===== config.mk =====
export PLATFORM = asap7
export DESIGN_NAME = state_array_loader
export DESIGN_NICKNAME = d
export VERILOG_FILES = /design/src/rtl/state_array_loader.sv
export SDC_FILE = /design/constraint.sdc
export NUM_CORES = 1
export LEC_CHECK = 0
export BUFFER_PORTS_ARGS = -buffer_cell BUFx2_ASAP7_75t_R
export CORE_MARGIN = 1
export CORE_UTILIZATION = 40
export CORNER = WC
export CTS_BUF_LIST = BUFx16f_ASAP7_75t_R
export DETAILED_ROUTE_END_ITERATION = 10
export PLACE_DENSITY = 0.69
export SLEW_MARGIN = 20
export SYNTH_ARGS = -nofsm -noshare
export SYNTH_HDL_FRONTEND = slang
export SYNTH_SLANG_ARGS = --single-unit

===== constraint.sdc =====
# times in ps, capacitances in fF
create_clock -name clk -period 340 [get_ports clk]
set_input_delay 68 -clock clk [delete_from_list [all_inputs] [get_ports clk]]
set_output_delay 68 -clock clk [all_outputs]
set_load 2 [all_outputs]

===== src/rtl/state_array_loader.sv =====
// Serial-to-parallel loader: collects 16 bytes into a 4x4 state array and
// hands the full array downstream with a valid/ready handshake.
module state_array_loader #(
   parameter int COL_MAJOR = 1
) (
   input  logic       clk,
   input  logic       rst_n,
   input  logic       clear,
   input  logic       in_valid,
   input  logic [8:1] in_byte,
   output logic       in_ready,
   output logic       out_valid,
   input  logic       out_ready,
   output logic [8:1] output_array_row1_col1,
   output logic [8:1] output_array_row1_col2,
   output logic [8:1] output_array_row1_col3,
   output logic [8:1] output_array_row1_col4,
   output logic [8:1] output_array_row2_col1,
   output logic [8:1] output_array_row2_col2,
   output logic [8:1] output_array_row2_col3,
   output logic [8:1] output_array_row2_col4,
   output logic [8:1] output_array_row3_col1,
   output logic [8:1] output_array_row3_col2,
   output logic [8:1] output_array_row3_col3,
   output logic [8:1] output_array_row3_col4,
   output logic [8:1] output_array_row4_col1,
   output logic [8:1] output_array_row4_col2,
   output logic [8:1] output_array_row4_col3,
   output logic [8:1] output_array_row4_col4,
   output logic [3:0] byte_count
);

   typedef enum logic {
      ST_LOAD = 1'b0,
      ST_FULL = 1'b1
   } state_t;

   state_t     r_state;
   state_t     w_state_nxt;
   logic [3:0] r_count;
   logic [7:0] r_cell [0:15];   // stored row-major: (row-1)*4 + (col-1)
   logic       w_accept;
   logic [3:0] w_cell_idx;

   assign w_accept = (r_state == ST_LOAD) && in_valid;

   // Map the serial byte index onto the row-major cell storage
   always_comb begin
      w_cell_idx = r_count;
      if (COL_MAJOR != 0) begin
         w_cell_idx = {r_count[1:0], r_count[3:2]};
      end else begin
         w_cell_idx = r_count;
      end
   end

   // Next-state decode
   always_comb begin
      w_state_nxt = r_state;
      case (r_state)
         ST_LOAD: begin
            if (w_accept && (r_count == 4'd15)) begin
               w_state_nxt = ST_FULL;
            end else begin
               w_state_nxt = ST_LOAD;
            end
         end
         ST_FULL: begin
            if (out_ready) begin
               w_state_nxt = ST_LOAD;
            end else begin
               w_state_nxt = ST_FULL;
            end
         end
         default: w_state_nxt = ST_LOAD;
      endcase
   end

   // State register; clear outranks both accept and handoff
   always_ff @(posedge clk or negedge rst_n) begin
      if (!rst_n) begin
         r_state <= ST_LOAD;
      end else if (clear) begin
         r_state <= ST_LOAD;
      end else begin
         r_state <= w_state_nxt;
      end
   end

   // Byte counter and cell storage
   always_ff @(posedge clk or negedge rst_n) begin
      if (!rst_n) begin
         r_count <= 4'd0;
         for (int k = 0; k < 16; k++) begin
            r_cell[k] <= 8'h00;
         end
      end else if (clear) begin
         r_count <= 4'd0;
         for (int k = 0; k < 16; k++) begin
            r_cell[k] <= 8'h00;
         end
      end else if (w_accept) begin
         r_cell[w_cell_idx] <= in_byte;
         r_count            <= r_count + 4'd1;
      end else begin
         r_count <= r_count;
      end
   end

   assign in_ready   = (r_state == ST_LOAD);
   assign out_valid  = (r_state == ST_FULL);
   assign byte_count = r_count;

   assign output_array_row1_col1 = r_cell[0];
   assign output_array_row1_col2 = r_cell[1];
   assign output_array_row1_col3 = r_cell[2];
   assign output_array_row1_col4 = r_cell[3];
   assign output_array_row2_col1 = r_cell[4];
   assign output_array_row2_col2 = r_cell[5];
   assign output_array_row2_col3 = r_cell[6];
   assign output_array_row2_col4 = r_cell[7];
   assign output_array_row3_col1 = r_cell[8];
   assign output_array_row3_col2 = r_cell[9];
   assign output_array_row3_col3 = r_cell[10];
   assign output_array_row3_col4 = r_cell[11];
   assign output_array_row4_col1 = r_cell[12];
   assign output_array_row4_col2 = r_cell[13];
   assign output_array_row4_col3 = r_cell[14];
   assign output_array_row4_col4 = r_cell[15];

endmodule


==> impl_metrics.tcl, run 1 <==
set metrics [dict create \
    drtIter0Drc 156 \
    ys_types 31 \
    fin_crit_sh_pct 107 \
    area.growth.synth_to_final_pct 33.3 \
    dr.pass1.iters 3 \
    max_slew.worst_pin.slew_ps 143 \
    m2_length_um 842 \
    drive_gt1_share_pct 30.6 \
    cts_max_level 4 \
    syn_area_um2 94.8 \
    ys.flop_type "DFFASRHQNx1" \
    diodes 0 \
    cp-end-kind "flop" \
    die_y_um 17.4 \
    avgSynthCellArea_um2 0.149 \
    pre_cts_ws_ps -26.2 \
    async_flop_share_pct 100 \
    nets 979 \
    crit_start "out_valid" \
    critPathTopFamily "simple AND/OR/NAND/NOR gates" \
    worst-path-stages 6 \
    cts_tree "built" \
    skew_ps 8.50 \
    vias_per_cell 6.51 \
    dpl_cell_area_um2 116 \
    dpl.hpwl_um 1630 \
    grtUsagem2_pct 21.4 \
    final.fill_count 1253 \
    core-area_um2 232 \
    grtUsageTotal_pct 9.32 \
    maxSlewViolCount 0 \
    initial_core_util_pct 40.9 \
    synthCells 637 \
    synth_seq_cells 133 \
    grt_pass1_wl_um 3530 \
    path_buf_inv 2 \
    postLayoutSetupSlackWorst_ps -24.0 \
    clk_path_buf_depth 2 \
    peakVddDrop_uv 4910 \
    slowest_delay_ps 100 \
    synth_top_cells_by_area "DFFASRHQNx1, OAI21x1, OR3x1, INVx1, AND4x1" \
    slowest_stage "DFFASRHQNx1" \
    failed_checks "setup timing" \
    wl_m3_um 1160 \
    rows 56 \
    drc 0 \
    clkTransAtPathRegs_ps 16 \
    register_area_um2 50.4 \
    final_antenna_net_count 0 \
    rr_worst_depth 6 \
    hold_class "input port to asynchronous set/reset pin" \
    arrival_ps 407 \
    grt.busiest_layer "M2" \
    startpoint_type "flop" \
    relSlewSlack_pct 55.4 \
    cts-root-buf "BUFx16f" \
    dieWidth_um 17.4 \
    yosys.area.top_type "DFFASRHQNx1" \
    leakage_uw 1.64 \
    finalCriticalPeriod_ps 364 \
    status "finished, violations left" \
    powerDensity_nw_per_um2 5900 \
    required_ps 383 \
    dieArea_um2 303 \
    reg2reg_from "out_valid" \
    gp_congestion 0.569 \
    hold_viol 0 \
    multiInputGateArea_um2 36.2 \
    m4_length_um 211 \
    drt-total-wl_um 2310 \
    wl_per_cell_um 2.11 \
    critPathKind "flop to flop" \
    final_area_um2 126 \
    grt_pass1_vias 6531 \
    yosysTopAreaCellShare_pct 53.2 \
    gr-usage-m4_pct 2.62 \
    path_cells "BUFx3 -> AND4x1 -> BUFx6f -> AND3x4 -> OR3x1 -> OAI21x1" \
    gr-usage-m3_pct 18.6 \
    yosys_warnings 1 \
    clock-sinks 133 \
    portBuffers 146 \
    grt_max_degree 40 \
    io_pins 147 \
    vias 7104 \
    cp_max_fo 8 \
    grt_setup_unrepaired "yes" \
    timing.fmax_mhz 2750 \
    grt_remaining_overflow 0 \
    clk-insertion-delay-late_ps 83 \
    finalSetupViolations 128 \
    seq_area_frac_synth_pct 53.2 \
    cts_buffers 17 \
    maxCapViolations 0 \
]
## area by class of cell
cell class / count / share of cell area, %
flip-flops and latches: 133 / 39.9
repair buffers: 211 / 14.2
well taps: 112 / 2.58
multi-input cells: 335 / 28.6
tie cells: 133 / 4.60
inverters: 135 / 4.87
clock buffers: 17 / 4.31
clock inverters: 15 / 0.899
## final timing paths
path	end	slack, ps
worst max-delay path	output_array_row2_col1[1]	-24
worst min-delay path	output_array_row3_col4[4]	21
worst max register to register	output_array_row2_col1[1]	-24
worst min register to register	output_array_row2_col3[3]	99
max in group asynchronous	output_array_row3_col3[5]	195
min in group clk	out_valid	35
## per-layer routing
metal / share of wire, % / up-vias
M1: - / 2594
M2: 36 / 3935
M3: 50 / 471
M4: 9.1 / 104
M5: 4.0 / 0
M6: 0 / 0
M7: 0 / -
## state kept, by name, summed over array words and instances (netlist names), 8 cells and up
| register | count |
|---|---|
| output_array_row3_col4 | 8 |
| output_array_row3_col1 | 8 |
| output_array_row1_col3 | 8 |
| output_array_row1_col1 | 8 |
| output_array_row4_col3 | 8 |
| output_array_row4_col2 | 8 |
| output_array_row1_col2 | 8 |
| output_array_row2_col1 | 8 |
| output_array_row4_col1 | 8 |
| output_array_row1_col4 | 8 |
| output_array_row2_col2 | 8 |
| output_array_row3_col3 | 8 |
| output_array_row3_col2 | 8 |
| output_array_row2_col3 | 8 |
| output_array_row2_col4 | 8 |
| output_array_row4_col4 | 8 |
## logic make-up after synthesis
kind of cell | share of synthesized area (%)
flops | 53.2
buf+inv | 9.82
compound gates | 15.6
simple gates | 21.0
xor+xnor | 0.338
other cells | 0.0461
## synthesized netlist by cell type (4+ instances only)
master and n:
AND2x2 7, AND3x4 4, AND4x1 22, AND5x2 4, AO21x1 8, AO21x2 8, BUFx2 25, BUFx6f 5
DFFASRHQNx1 133, INVx1 130, NAND2x1 15, NAND2x2 9, NOR2x1 17, OAI21x1 112, OR3x1 113
## metrics by stage
step / power (µW) / TNS (ps) / cells / util, % / hold WS (ps)
after CTS: 747 / -1255 / 1084 / 54.1 / 21.6
final: 746 / -1911 / 1091 / 54.5 / 20.6
after global placement: 291 / -1142 / 1038 / 50.2 / 90.5
after detailed placement: 291 / -1304 / 1038 / 50.2 / 90.4
after floorplan: 264 / -763 / 769 / - / 39.8
after global routing: 766 / -2917 / 1091 / 54.5 / 21.6
## power breakdown
group	leakage (µW)	total [µW]	switching, µW	internal (µW)
sequential	0.241	210	2.53	207
clock	0.137	452	171	281
combinational	1.27	84.7	56.9	26.5
## worst register-to-register path: stages (launching register included)
cell         delay [ps]
DFFASRHQNx1         100
BUFx3                46
AND4x1               35
BUFx6f               32
AND3x4               44
OR3x1                53
OAI21x1              14
## cells in the final DEF, fill, tap and decap left out, types with 13 or more instances in the layout
| cell type | count |
|---|---|
| OAI21x1 | 112 |
| INVx1 | 130 |
| NAND2x1 | 13 |
| BUFx6f | 23 |
| BUFx2 | 170 |
| AND4x1 | 17 |
| TIEHIx1 | 133 |
| OR3x1 | 113 |
| DFFASRHQNx1 | 133 |
| BUFx16f | 17 |
| NOR2x1 | 17 |
## timing repair
item                                   in CTS  in global routing
pin swaps                                  45                 21
setup endpoints to repair                 136                137
gates resized for setup                    36                 14
setup buffers                              10                  7
hold buffers                                1                  0
endpoints found under the hold margin       2                  0
cloned                                      3                  0
(Power assumes the default switching activity.)
==> run 2, diff against run 1 <==
--- a/config.mk
+++ b/config.mk
@@ -12,6 +12,7 @@
 export CTS_BUF_LIST = BUFx16f_ASAP7_75t_R
 export DETAILED_ROUTE_END_ITERATION = 10
 export PLACE_DENSITY = 0.69
+export SETUP_SLACK_MARGIN = 50.0
 export SLEW_MARGIN = 20
 export SYNTH_ARGS = -nofsm -noshare
 export SYNTH_HDL_FRONTEND = slang
==> impl_metrics.tcl, run 2 (synthesis gave the netlist of run 1 again) <==
set metrics [dict create \
    cts_tree "built" \
    stdcell_count 1205 \
    path_buf_inv 2 \
    diodes 0 \
    required_ps 384 \
    die_y_um 17.4 \
    arrival_ps 414 \
    final_area_um2 136 \
    fin_crit_sh_pct 109 \
    tns_ps -2340 \
    dp_cells 1041 \
    core-area_um2 232 \
    dr.pass1.iters 4 \
    nets 1094 \
    finalSetupViolations 129 \
    hold_class "input port to asynchronous set/reset pin" \
    pre_cts_ws_ps -24.6 \
    final_antenna_net_count 0 \
    wl_per_cell_um 1.99 \
    cp_max_fo 9 \
    drc 0 \
    powerDensity_nw_per_um2 5510 \
    clkTransAtPathRegs_ps 16 \
    drt-total-wl_um 2400 \
    portBuffers 146 \
    critPathTopFamily "flip-flops" \
    max_slew.worst_pin.slew_ps 154 \
    cp-end-kind "flop" \
    initial_core_util_pct 40.9 \
    gr-usage-m3_pct 19.4 \
    failed_checks "setup timing" \
    layout_commonest_cell "BUFx2" \
    final_cell_mix "BUFx2, BUFx3, DFFASRHQNx1, TIEHIx1, INVx1" \
    rows 56 \
    cts-root-buf "BUFx16f" \
    hold_viol 0 \
    slowest_stage "DFFASRHQNx1" \
    drive_gt1_share_pct 37.9 \
    grt_remaining_overflow 0 \
    vias_per_cell 6.40 \
    io_pins 147 \
    dpl_cell_area_um2 116 \
    grt_pass1_wl_um 3680 \
    vias 7708 \
    path_cells "INVx4 -> AND4x2 -> BUFx6f -> AND4x1 -> AO21x1" \
    maxCapViolations 0 \
    slowest_delay_ps 118 \
    cts_buffers 17 \
    clock-sinks 133 \
    timing.fmax_mhz 2710 \
    startpoint_type "flop" \
    area.growth.synth_to_final_pct 43.8 \
    skew_ps 14.9 \
    finalCriticalPeriod_ps 370 \
    grtUsageTotal_pct 9.59 \
    grt.busiest_layer "M2" \
    clk-insertion-delay-late_ps 88 \
    gp_congestion 0.540 \
    postCtsHoldBufs 0 \
    drtIter0Drc 205 \
    dieWidth_um 17.4 \
    dpl.hpwl_um 1630 \
    peakVddDrop_uv 4400 \
    grt_max_degree 45 \
    gr-usage-m4_pct 2.36 \
    dieArea_um2 303 \
    final.fill_count 1197 \
    cts_max_level 4 \
    grt_setup_unrepaired "yes" \
    postLayoutSetupSlackWorst_ps -29.6 \
    status "finished, violations left" \
    relSlewSlack_pct 52.0 \
    grtUsagem2_pct 22.2 \
    leakage_uw 1.95 \
    critPathKind "flop to flop" \
    clk_path_buf_depth 2 \
    maxSlewViolCount 0 \
    hold_ws_ps 7.47 \
    grt_pass1_vias 6926 \
]
-- run 2: cell count changes in the layout (fill, tap and decap cells not counted), sizes merged --
cell  previous run  this run
BUF            228       343
INV            150       149
-- run 2: path summary, 6_finish.rpt --
| check | from | endpoint | slack [ps] | cells after the start |
|---|---|---|---|---|
| worst min-delay path | rst_n | output_array_row3_col4[2] | 7 | 1 |
| min in group clk | out_ready | out_valid | 29 | 3 |
| worst max register to register | byte_count[2] | output_array_row3_col4[6] | -30 | 5 |
| worst min register to register | output_array_row3_col3[7] | output_array_row3_col3[7] | 101 | 2 |
| worst max-delay path | byte_count[2] | output_array_row3_col4[6] | -30 | 5 |
| max in group asynchronous | rst_n | output_array_row2_col4[3] | 211 | 2 |
-- run 2: stage by stage --
step / total power [µW] / util [%]
after floorplan: 265 / -
after global placement: 292 / 50.2
after detailed placement: 292 / 50.2
after CTS: 752 / 57.7
after global routing: 772 / 58.8
final: 751 / 58.8
-- run 2: cell type report --
class / count / area (µm²) / share of cell area, %
clock buffer: 17 / 5.45 / 4.00
clock inverter: 14 / 1.09 / 0.802
inverter: 135 / 6.14 / 4.50
multi-input combinational: 335 / 36.2 / 26.5
sequential: 133 / 50.4 / 37.0
tap: 112 / 3.27 / 2.39
tie: 133 / 5.82 / 4.27
timing repair buffer: 326 / 28.0 / 20.5
-- run 2: report_power, final --
| group | internal (µW) | leakage (µW) | switching, µW | total [µW] |
|---|---|---|---|---|
| sequential | 207 | 0.241 | 2.49 | 209 |
| combinational | 29.6 | 1.57 | 58.3 | 89.5 |
| clock | 281 | 0.137 | 171 | 452 |
| total | 517 | 1.95 | 232 | 751 |
-- run 2: worst reg2reg max path: cells and delay by family (launching register included) --
kind / cells / stage delay, ps
compound gates: 1 / 27
buf+inv: 2 / 63
flops: 1 / 118
simple gates: 2 / 118
-- run 2: per-layer routing --
metal / up-vias / routed length, µm / part of all wire [%]
M1: 2823 / - / -
M2: 4189 / 852 / 36
M3: 593 / 1210 / 50
M4: 103 / 246 / 10
M5: 0 / 94 / 3.9
M6: 0 / 0 / 0
M7: - / 0 / 0
-- run 2: timing repair --
| item | CTS | global route |
|---|---|---|
| cloned | 4 | 0 |
| pin swaps | 43 | 10 |
| setup buffers | 98 | 31 |
| endpoints found under the setup margin | 266 | 267 |
| gates resized for setup | 163 | 12 |
==> run 3, diff against run 2 <==
--- a/config.mk
+++ b/config.mk
@@ -6,12 +6,14 @@
 export NUM_CORES = 1
 export LEC_CHECK = 0
 export BUFFER_PORTS_ARGS = -buffer_cell BUFx2_ASAP7_75t_R
+export CELL_PAD_IN_SITES_DETAIL_PLACEMENT = 1
+export CELL_PAD_IN_SITES_GLOBAL_PLACEMENT = 1
 export CORE_MARGIN = 1
 export CORE_UTILIZATION = 40
 export CORNER = WC
 export CTS_BUF_LIST = BUFx16f_ASAP7_75t_R
 export DETAILED_ROUTE_END_ITERATION = 10
-export PLACE_DENSITY = 0.69
+export PLACE_DENSITY = 0.81
 export SETUP_SLACK_MARGIN = 50.0
 export SLEW_MARGIN = 20
 export SYNTH_ARGS = -nofsm -noshare
==> impl_metrics.tcl, run 3 (synthesis gave the netlist of run 1 again) <==
set metrics [dict create \
    status "finished, violations left" \
    failed_checks "setup timing" \
    power_uw 751 \
    postLayoutSetupSlackWorst_ps -35.7 \
    grt_pass1_vias 7371 \
    stdcell_count 1222 \
    drc 0 \
    cp_max_fo 2 \
    grt_remaining_overflow 0 \
    cts_buffers 17 \
    hold_class "input port to asynchronous set/reset pin" \
    layout_commonest_cell "BUFx2" \
    pre_cts_ws_ps -24.9 \
    critPathKind "flop to output pin" \
    maxCapViolations 0 \
    hold_ws_ps 10.9 \
    dpl.hpwl_um 1730 \
    timing.fmax_mhz 2660 \
    drtIter0Drc 155 \
    register_area_um2 50.4 \
    final_util_pct 59.8 \
    final.fill_count 1641 \
    io_pins 147 \
    portBuffers 146 \
    peakVddDrop_uv 4410 \
    cp-end-kind "output pin" \
    gp_congestion 0.562 \
    m4_length_um 240 \
    cts-root-buf "BUFx16f" \
    grt_setup_unrepaired "yes" \
    dieWidth_um 17.4 \
    vias 8038 \
    relSlewSlack_pct 48.3 \
    clkTransAtPathRegs_ps 17 \
    finalSetupViolations 137 \
    leakage_uw 2.01 \
    maxSlewViolCount 0 \
    m2_length_um 968 \
    vias_per_cell 6.58 \
    dp_cells 1040 \
    wl_per_cell_um 2.27 \
    clock-sinks 133 \
    required_ps 272 \
    skew_ps 15.1 \
    final_antenna_net_count 0 \
    hold_viol 0 \
    diodes 0 \
    cts_max_level 4 \
    grtUsageTotal_pct 10.7 \
    multiInputGateArea_um2 36.7 \
    initial_core_util_pct 40.9 \
    nets 1111 \
    dieArea_um2 303 \
    fin_crit_sh_pct 110 \
    die_y_um 17.4 \
    rows 56 \
    postCtsHoldBufs 0 \
    core-area_um2 232 \
    max_slew.worst_pin.slew_ps 166 \
    arrival_ps 308 \
    dr.pass1.iters 4 \
    drt-total-wl_um 2770 \
    area.growth.synth_to_final_pct 46.3 \
    wl_m3_um 1480 \
    grt_max_degree 48 \
    drive_gt1_share_pct 39.1 \
    final_cell_mix "BUFx2, BUFx3, DFFASRHQNx1, TIEHIx1, INVx1" \
    clk_path_buf_depth 2 \
    powerDensity_nw_per_um2 5410 \
    clk-insertion-delay-late_ps 88 \
    grt_pass1_wl_um 4040 \
    startpoint_type "flop" \
    finalCriticalPeriod_ps 376 \
    cts_tree "built" \
]
==> run 3: report_power, final <==
group          internal (µW)  switching, µW  leakage (µW)
logic                   34.9           61.6          1.64
clock network            277            165         0.133
registers                207           2.70         0.241
total                    519            230          2.01
==> run 3: path summary, 6_finish.rpt <==
check | start | endpoint | slack, ps | cells past startpoint
max in group asynchronous | rst_n | output_array_row1_col2[3] | 202 | 2
hold reg to reg | output_array_row4_col4[5] | output_array_row4_col4[5] | 100 | 2
hold / removal | rst_n | output_array_row1_col3[7] | 11 | 1
setup / recovery | byte_count[0] | byte_count[0] | -36 | 5
setup reg to reg | byte_count[2] | output_array_row3_col3[1] | -36 | 5
min in group clk | out_ready | out_valid | 31 | 3
==> run 3: final cells by class <==
cell class,count,share of cell area (%)
clock buffer,17,3.93
clock inverter,14,0.662
inverter,135,4.41
multi-input combinational,336,26.5
sequential,133,36.3
tap,112,2.35
tie,133,4.19
timing repair buffer,342,21.6
==> run 3: stage by stage <==
step	TNS (ps)	area, µm²
after floorplan	-761	101
after global placement	-1454	117
after detailed placement	-1950	117
after CTS	-2650	135
after global routing	-4150	139
final	-3267	139
==> run 3: routing by layer <==
layer	share of wire (%)	up-vias	track usage (%)
M1	-	2858	-
M4	8.7	112	2.80
M5	3.0	2	2.82
M3	53	561	23.1
M6	0.14	0	0
M2	35	4505	23.1
M7	0	-	0
==> run 3: timing repair <==
action	in CTS	in global routing
gates cloned	4	0
setup endpoints to repair	267	267
gates resized for setup	188	10
pin swaps	89	21
setup buffers	102	45
==> run 3: worst max-delay path, cell delays in order, from the launching register on <==
cell and delay [ps]:
DFFASRHQNx1 101, BUFx6f 40, INVx4 11, BUFx6f 22, BUFx6f 23, BUFx6f 22
